[config.mk]
export PLATFORM = ihp-sg13g2
export DESIGN_NAME = serial_frame_rx_flat
export DESIGN_NICKNAME = d
export VERILOG_FILES = /design/src/rtl/serial_frame_rx_if.sv /design/src/rtl/serial_frame_rx.sv /design/src/flat_wrapper.sv
export SDC_FILE = /design/constraint.sdc
export NUM_CORES = 1
export LEC_CHECK = 0
export ABC_AREA = 1
export BUFFER_PORTS_ARGS = -buffer_cell sg13g2_buf_1
export CELL_PAD_IN_SITES_DETAIL_PLACEMENT = 0
export CELL_PAD_IN_SITES_GLOBAL_PLACEMENT = 1
export CORE_AREA = 18 18 92 95
export CTS_CLUSTER_SIZE = 6
export DETAILED_ROUTE_END_ITERATION = 10
export DIE_AREA = 0 0 110 113
export PLACE_DENSITY_LB_ADDON = 0.1
export REMOVE_ABC_BUFFERS = 1
export SYNTH_ARGS = -nofsm -noshare
export SYNTH_HDL_FRONTEND = slang
export SYNTH_SLANG_ARGS = --single-unit
[constraint.sdc]
create_clock -name Clock -period 0.8 [get_ports Clock]
set_input_delay 0 -clock Clock [delete_from_list [all_inputs] [get_ports Clock]]
set_output_delay 0 -clock Clock [all_outputs]
set_load 0.005 [all_outputs]
[src/rtl/serial_frame_rx_if.sv]
// Parallel-side bundle of the serial frame receiver: serial bit in, word/strobes out.
// The master drives Din and watches the results; the receiver is the slave.
interface serial_frame_rx_if #(
    parameter int WIDTH = 8
);
    logic             Din;
    logic [WIDTH-1:0] Dout;
    logic             Valid;
    logic             FrameErr;
    logic             Busy;

    modport master (
        output Din,
        input  Dout,
        input  Valid,
        input  FrameErr,
        input  Busy
    );

    modport slave (
        input  Din,
        output Dout,
        output Valid,
        output FrameErr,
        output Busy
    );
endinterface

[src/rtl/serial_frame_rx.sv]
// Receives one start bit, WIDTH data bits MSB-first, an optional even-parity bit and a
// zero stop bit, one bit per Clock edge. Good words go to Dout with a one-cycle Valid.
module serial_frame_rx #(
    parameter int WIDTH     = 8,
    parameter bit PARITY_EN = 1'b0
) (
    input  logic              Clock,
    input  logic              Reset,
    serial_frame_rx_if.slave  bus
);
    localparam int CW = (WIDTH > 2) ? $clog2(WIDTH) : 1;
    localparam logic [CW-1:0] CNT_LAST = CW'(WIDTH - 1);

    typedef enum logic [1:0] {
        IDLE,
        SHIFT,
        PARITY,
        STOP
    } state_t;

    state_t           state_reg;
    logic [CW-1:0]    cnt_reg;
    logic [WIDTH-1:0] sr_reg;
    logic [WIDTH-1:0] dout_reg;
    logic             par_reg;
    logic             par_ok_reg;
    logic             valid_reg;
    logic             frame_err_reg;
    logic             busy_reg;

    always_ff @(posedge Clock or posedge Reset) begin
        if (Reset) begin
            state_reg     <= IDLE;
            cnt_reg       <= '0;
            sr_reg        <= '0;
            dout_reg      <= '0;
            par_reg       <= 1'b0;
            par_ok_reg    <= 1'b0;
            valid_reg     <= 1'b0;
            frame_err_reg <= 1'b0;
            busy_reg      <= 1'b0;
        end else begin
            // Strobes are single-cycle: only the STOP branch can raise them.
            valid_reg     <= 1'b0;
            frame_err_reg <= 1'b0;
            case (state_reg)
                IDLE: begin
                    if (bus.Din) begin
                        state_reg <= SHIFT;
                        cnt_reg   <= '0;
                        sr_reg    <= '0;
                        par_reg   <= 1'b0;
                        busy_reg  <= 1'b1;
                    end
                end
                SHIFT: begin
                    sr_reg  <= {sr_reg[WIDTH-2:0], bus.Din};
                    par_reg <= par_reg ^ bus.Din;
                    // Counter saturates at the last data bit instead of wrapping.
                    if (cnt_reg == CNT_LAST) begin
                        state_reg <= PARITY_EN ? PARITY : STOP;
                    end else begin
                        cnt_reg <= cnt_reg + CW'(1);
                    end
                end
                PARITY: begin
                    par_ok_reg <= ~(par_reg ^ bus.Din);
                    state_reg  <= STOP;
                end
                STOP: begin
                    // A 1 here is a framing error, never a new start bit.
                    if (!bus.Din && (!PARITY_EN || par_ok_reg)) begin
                        dout_reg  <= sr_reg;
                        valid_reg <= 1'b1;
                    end else begin
                        frame_err_reg <= 1'b1;
                    end
                    state_reg <= IDLE;
                    busy_reg  <= 1'b0;
                end
                default: begin
                    state_reg <= IDLE;
                    busy_reg  <= 1'b0;
                end
            endcase
        end
    end

    assign bus.Dout     = dout_reg;
    assign bus.Valid    = valid_reg;
    assign bus.FrameErr = frame_err_reg;
    assign bus.Busy     = busy_reg;
endmodule

[src/flat_wrapper.sv]
// flat-port wrapper written by rule: the top's interface ports become plain ports
module serial_frame_rx_flat 
#(
    parameter int WIDTH     = 8,
    parameter bit PARITY_EN = 1'b0
)
  (Clock, Reset, bus_Din, bus_Dout, bus_Valid, bus_FrameErr, bus_Busy);
  serial_frame_rx_if #(.WIDTH(WIDTH)) bus_i ();
  input  logic Clock;
  input  logic Reset;
  input wire logic [$bits(bus_i.Din)-1:0] bus_Din;
  output wire logic [$bits(bus_i.Dout)-1:0] bus_Dout;
  output wire logic [$bits(bus_i.Valid)-1:0] bus_Valid;
  output wire logic [$bits(bus_i.FrameErr)-1:0] bus_FrameErr;
  output wire logic [$bits(bus_i.Busy)-1:0] bus_Busy;
  assign bus_i.Din = bus_Din;
  assign bus_Dout = bus_i.Dout;
  assign bus_Valid = bus_i.Valid;
  assign bus_FrameErr = bus_i.FrameErr;
  assign bus_Busy = bus_i.Busy;
  serial_frame_rx #(.WIDTH(WIDTH), .PARITY_EN(PARITY_EN)) u_core (.Clock(Clock), .Reset(Reset), .bus(bus_i));
endmodule
==> results of run 1 <==
[worst min path at each step]
stage	endpoint	slack, ns
after CTS	u_core.bus.FrameErr$_DFF_PP0_	0.03
after global routing	u_core.bus.FrameErr$_DFF_PP0_	0.05
after detailed placement	bus_FrameErr	0.22
after global placement	bus_Valid	0.22
final	u_core.bus.FrameErr$_DFF_PP0_	0.04
after floorplan	u_core.bus.FrameErr$_DFF_PP0_	0.12
[per-stage QoR]
stage               hold WS [ns]  setup slack [ns]  total power (µW)  area (µm²)
global route              0.0485            0.0145              4120        2040
detailed placement         0.222           0.00198              3350        1920
finish                    0.0373            0.0784              3860        2040
floorplan                  0.122             0.107              2950        1730
CTS                       0.0267            0.0185              3830        2000
global placement           0.223           0.00235              3340        1920
[repair_timing]
item,4_1_cts,5_1_grt
setup buffers,0,5
setup endpoints to repair,2,9
resized for setup,1,5
hold buffers,0,0
pin swaps,0,2
[cells by family (layout without fill, tap and decap cells)]
kind of cell | after synthesis | in the layout | share of synthesized area
AOI/OAI and AO/OA | 20 | 20 | 0.103
DFF | 24 | 24 | 0.669
buffers and inverters | 20 | 50 | 0.0753
and+or+nand+nor | 34 | 34 | 0.153
[layout by cell type, fill, tap and decap left out]
cell / Yosys / routed
inv_2: 2 / 2
a21oi_1: 1 / 1
buf_1: 1 / 21
buf_4: 0 / 7
nor2_2: 1 / 1
nand2_1: 24 / 23
nor2_1: 1 / 1
nand2_2: 2 / 3
inv_4: 0 / 1
dfrbpq_2: 0 / 2
inv_1: 16 / 15
buf_2: 0 / 3
nand2b_1: 1 / 1
buf_8: 1 / 1
nand3_1: 5 / 5
o21ai_1: 19 / 19
dfrbpq_1: 24 / 22
[final cells by class]
type                       instances  share of cell area
sequential                        24               0.577
multi-input combinational         54               0.222
timing repair buffer              27               0.114
inverter                          18              0.0524
clock buffer                       5              0.0355
[metal layers]
metal   up-vias  GRT usage  part of all wire
Metal5        -          0                 0
Metal2      286     0.0859              0.57
Metal1      389          -                 -
Metal4        0          0                 0
Metal3        0     0.0570              0.43
[critical path, delay by kind of cell (launching register included)]
family                 cells  cell delay, ns
AOI/OAI and AO/OA          1            0.08
DFF                        1            0.20
buffers and inverters      3            0.20
and+or+nand+nor            1            0.11
[power breakdown]
part	internal, µW	switching, µW
combinational	396	521
clock	230	241
sequential	2310	160
==> results.md, run 1 <==
- Outcome: finished, final reports clean
- Share of the synthesized area in the top cell type: 0.669
- Number of routed nets with antenna violations: 0
- Die ar.: 0.0124 mm²
- DRC: 0
- Worst min-delay path category: in2reg
- Crit path launch: u_core.state_reg[0]$_DFFE_PP0P_
- Std-Cell Rows: 20
- Register bit total from synthesis: 24
- Initial Utilization: 0.317
- Synth top area cells: dfrbpq_1 (67%), nand2_1 (9.9%), o21ai_1 (9.8%)
- Share of layout cells above drive strength 1: 0.156
- Metal3 wire len: around 1200 µm
- Hold_sp: bus_Din
- Crit path to: u_core.sr_reg[0]$_DFFE_PP0P_
- Internal reg-to-reg setup slack: 0.08 ns
- WL/cell: 21.2 µm
- Vias in the first global route: 715
- Syn. warnings: 1
- Worst path slowest cell: dfrbpq_2
- Multi-input gate area: 454 µm²
- Final Net Count: 133
- Initial antenna violation count: 0
- Leakage power: 0.225 µW
- DP Cell Count: 118
- I/O Buffers: 13
- Die width: 110 µm
- Rel. slew slack: 0.918
- Die Y: 113 µm
- TNS Setup: 0 ns
- Slew @ Worst Pin: 0.205 ns
- Synth Flop Type: dfrbpq_1
- Clock sink total: 24
- First-pass GRT wire length: 4460 µm
- Peak VDD IR: 8530 µV
- Number of library cell types mapped by synthesis: 13
- Max Freq: between 1 and 1.5 GHz
- Antenna Cells: 0
- Worst-path clk slew: 0.04 ns
- Vias per inst: 5.27
- Critical path fanouts, max: 8
- Fillers: 376
- CP Class: reg2reg
- Vias: 675
- GRT Total Usage: 0.0347
- Fin. Hold Viols: 0
- Worst skew pair latency: approximately 0.19 ns
- Worst R2R Path Depth: 5
- CP arrival: slightly below 0.8 ns
- Metal4 WL post-DR: 0 µm
- Non-filler instance count after layout: 128
- Critical path required time: 0.86 ns
- CP max stage delay: 0.20 ns
- Crit path cell chain: inv_2 -> nor2_2 -> inv_4 -> buf_1 -> o21ai_1
- TritonRoute pass-1 iters: 3
- HPWL after detailed placement: 2020 µm
- R2r startpoint: u_core.state_reg[0]$_DFFE_PP0P_
- Power Dens Cells: 1890 mW/mm²
- Endpoints failing setup: 0
- Max-Cap Viols: 0
- Hold depth: 3
- Post-Syn Area: 0.00176 mm²
- Largest net degree at the start of global routing: 9
- Clock tree buffer depth: 2
- Synth top cells by count: dfrbpq_1 (24), nand2_1 (24), o21ai_1 (19), inv_1 (16), nand3_1 (5)
- Ports: 14
- Sequential Area: 0.00118 mm²
- RSZ-0062 raised after global routing: no
- Reg2reg end: u_core.sr_reg[0]$_DFFE_PP0P_
- Synthesized area per cell: 17.9 µm²
- Final wirelength: 2720 µm
- Clock root cell: buf_4
- Fin crit period: roughly 0.72 ns
- CP startpoint kind: register
- Cells after synthesis: 98
- Clock Skews: 0.00230 ns
- Seq/Total Area, Yosys: 0.669
- TritonCTS clock tree: built
- Layout Utilization: 0.368
- Tapcells inserted: 0
- Wl on Metal2: roughly 1500 µm
- Total CTS buffers: 5
- H-Tree Depth: 2
- Biggest area consumer among synthesized cells: dfrbpq_1
- Max-fanout violation count: 0
- Final slew viol count: 0
- Total grt overflow: 0
- Core Area: 0.00555 mm²
- GP Congestion: about 0.46
- CP endpoint kind: register
- Synthesis-to-finish area growth: 16.3%
- Final Cycle Share: 0.902
- DR iter-0 viols: 38
Power figures use the tool's default switching activity.
==> run 2, diff against run 1 <==
--- a/config.mk
+++ b/config.mk
@@ -5,15 +5,16 @@
 export SDC_FILE = /design/constraint.sdc
 export NUM_CORES = 1
 export LEC_CHECK = 0
-export ABC_AREA = 1
+export ABC_AREA = 0
 export BUFFER_PORTS_ARGS = -buffer_cell sg13g2_buf_1
 export CELL_PAD_IN_SITES_DETAIL_PLACEMENT = 0
 export CELL_PAD_IN_SITES_GLOBAL_PLACEMENT = 1
-export CORE_AREA = 18 18 92 95
+export CORE_AREA = 18 18 93 96
 export CTS_CLUSTER_SIZE = 6
 export DETAILED_ROUTE_END_ITERATION = 10
-export DIE_AREA = 0 0 110 113
-export PLACE_DENSITY_LB_ADDON = 0.1
+export DIE_AREA = 0 0 111 114
+export GPL_TIMING_DRIVEN = 1
+export PLACE_DENSITY_LB_ADDON = 0.3
 export REMOVE_ABC_BUFFERS = 1
 export SYNTH_ARGS = -nofsm -noshare
 export SYNTH_HDL_FRONTEND = slang
==> results.md, run 2 <==
- Initial antenna violation count: 0
- Most frequent cells in the layout: buf_1 (23), dfrbpq_1 (22), inv_1 (12), o21ai_1 (12), nand2_1 (9)
- Die width: 111 µm
- Fillers: 372
- Power Dens Cells: 1870 mW/mm²
- Crit path launch: u_core.state_reg[0]$_DFFE_PP0P_
- Synthesis-to-finish area growth: 19.3%
- Hold_sp: bus_Din
- Total CTS buffers: 5
- CP max stage delay: 0.19 ns
- Critical path buffer and inverter count: 1
- Clock tree buffer depth: 2
- Critical path required time: 0.87 ns
- Rel. slew slack: 0.917
- Synthesized area per cell: 20.5 µm²
- TritonCTS clock tree: built
- Seq/Total Area, Yosys: 0.659
- Worst min-delay path category: in2reg
- DP Cell Count: 110
- Share of the synthesized area in the top cell type: 0.659
- Slew @ Worst Pin: between 0.2 and 0.25 ns
- CP arrival: ~0.87 ns
- DR iter-0 viols: 28
- Endpoints failing setup: 0
- Die Y: around 110 µm
- Most common cell after layout, fill and taps aside: buf_1
- Leakage power: roughly 0.23 µW
- Vias per inst: between 5 and 6
- Max-Cap Viols: 0
- Peak VDD IR: 12600 µV
- Hold depth: 2
- WL/cell: 22.1 µm
- Cells after synthesis: 87
- Critical path fanouts, max: 8
- RSZ-0062 raised after global routing: yes
- Reg2reg end: u_core.bus.Dout[5]$_DFFE_PP0P_
- Final WS setup: 0.00657 ns
- Tapcells inserted: 0
- HPWL after detailed placement: 2010 µm
- DRC: 0
- Core Area: 0.00562 mm²
- Biggest area consumer among synthesized cells: dfrbpq_1
- Count leader, synth: dfrbpq_1
- I/O Buffers: 13
- Crit path max-delay family: simple AND/OR/NAND/NOR gates
- Vias: 657
- Max-fanout violation count: 0
- Antenna Cells: 0
- Clock Skews: roughly 0.0026 ns
- Internal reg-to-reg setup slack: about 0.0066 ns
- GRT Total Usage: 0.0322
- Crit path cell chain: and2_2 -> nor2b_2 -> buf_8 -> mux2_1
- Post-Syn Area: 0.00179 mm²
- Final slew viol count: 0
- Synth top area cells: dfrbpq_1 (66%), mux2_1 (8.1%), o21ai_1 (6.1%)
- Total grt overflow: 0
- H-Tree Depth: 2
- Std-Cell Rows: 20
- GP Congestion: 0.464
- Outcome: finished, final reports clean
- Worst-path clk slew: 0.04 ns
- Register bit total from synthesis: 24
- Syn. warnings: 1
- Clock sink total: 24
- Synth top cells by count: dfrbpq_1 (24), inv_1 (12), o21ai_1 (12), nand2_1 (9), mux2_1 (8)
- CP startpoint kind: register
- Multi-input gate area: 524 µm²
- Initial Utilization: 0.317
- Number of routed nets with antenna violations: 0
- Worst skew pair latency: 0.19 ns
- Final Net Count: 126
- DP Worst Slack: -0.0122 ns
- Max Freq: 1.26 GHz
- Ports: 14
- Share of layout cells above drive strength 1: 0.174
- First-pass GRT wire length: 4330 µm
- Largest net degree at the start of global routing: 9
- Number of library cell types mapped by synthesis: 17
- Worst R2R Path Depth: 4
- Final Cycle Share: 0.992
- Fin. Hold Viols: 0
- Final wirelength: 2670 µm
- Fin crit period: 0.793 ns
- Clock root cell: buf_4
- Sequential Area: between 0.001 and 0.0015 mm²
- Worst path slowest cell: dfrbpq_2
- R2r startpoint: u_core.state_reg[0]$_DFFE_PP0P_
- Vias in the first global route: around 700
- CP Class: reg2reg
- End of the worst hold path: u_core.bus.FrameErr$_DFF_PP0_
- Non-filler instance count after layout: between 100 and 150
- TritonRoute pass-1 iters: 4
- Worst-case hold slack: around 0.045 ns
- Die ar.: between 0.01 and 0.015 mm²
- Synth Flop Type: dfrbpq_1
- CP endpoint kind: register
## run 2: cell types whose count changed after synthesis, moves of 2 or more
cell / delta
nand2_2: -2
a21oi_1: +4
o21ai_1: -7
nand2b_1: +4
and2_1: +2
mux2_1: +8
inv_2: -2
nand2_1: -15
nor2b_1: +2
inv_1: -4
nand3_1: -5
## run 2: worst register-to-register path, delay by kind of cell, from the launching register on
family / cells / stage delay, ns
DFF: 1 / 0.19
buffers and inverters: 1 / 0.10
muxes: 1 / 0.16
and+or+nand+nor: 2 / 0.22
## run 2: what timing repair did
item                                    in CTS  in global routing
endpoints found under the setup margin      14                 17
gates resized for setup                      3                  6
endpoints found under the hold margin        0                  0
pin swaps                                    1                  2
setup buffers                                2                  4
gates cloned                                 0                  0
hold buffers                                 0                  0
## run 2: per-layer routing
layer   track usage  vias up  wire length [µm]
Metal1            -      371                 -
Metal2       0.0791      286              1480
Metal4            0        0                 0
Metal5            0        -                 0
Metal3       0.0532        0              1190
## run 2: through the flow
step / setup TNS (ns) / area, µm² / power [µW] / utilization
finish: 0 / 2130 / 3990 / 0.379
global placement: 0 / 1970 / 3360 / 0.350
global route: -0.313 / 2130 / 4230 / 0.379
CTS: 0 / 2060 / 3890 / 0.367
detailed placement: -0.0616 / 1970 / 3390 / 0.350
floorplan: -0.667 / 1750 / 2980 / -
## run 2: final cells by class
type / count / area share
clock buffer: 5 / 0.0341
timing repair buffer: 31 / 0.135
sequential: 24 / 0.554
inverter: 12 / 0.0307
multi-input combinational: 49 / 0.246
## run 2: cell families after synthesis
group,after synthesis,synth area share
and+or+nand+nor,23,0.112
buffers and inverters,14,0.0549
muxes,8,0.0813
AOI/OAI and AO/OA,18,0.0935
DFF,24,0.659
## run 2: worst max path at each step
| stage | endpoint | slack (ns) | cells after the start |
|---|---|---|---|
| after global routing | u_core.bus.Dout[4]$_DFFE_PP0P_ | -0.04 | 4 |
| after detailed placement | u_core.sr_reg[6]$_DFFE_PP0P_ | -0.01 | 5 |
| after global placement | u_core.sr_reg[7]$_DFFE_PP0P_ | 0.009 | 5 |
| after floorplan | u_core.bus.Dout[0]$_DFFE_PP0P_ | -0.07 | 3 |
| final | u_core.bus.Dout[5]$_DFFE_PP0P_ | 0.007 | 4 |
| after CTS | u_core.bus.Dout[5]$_DFFE_PP0P_ | 0.0006 | 4 |
## run 2: report_power, final
| part | switching [µW] | total [µW] | internal (µW) |
|---|---|---|---|
| sequential | 187 | 2460 | 2270 |
| combinational | 470 | 1060 | 592 |
| clock | 240 | 470 | 230 |
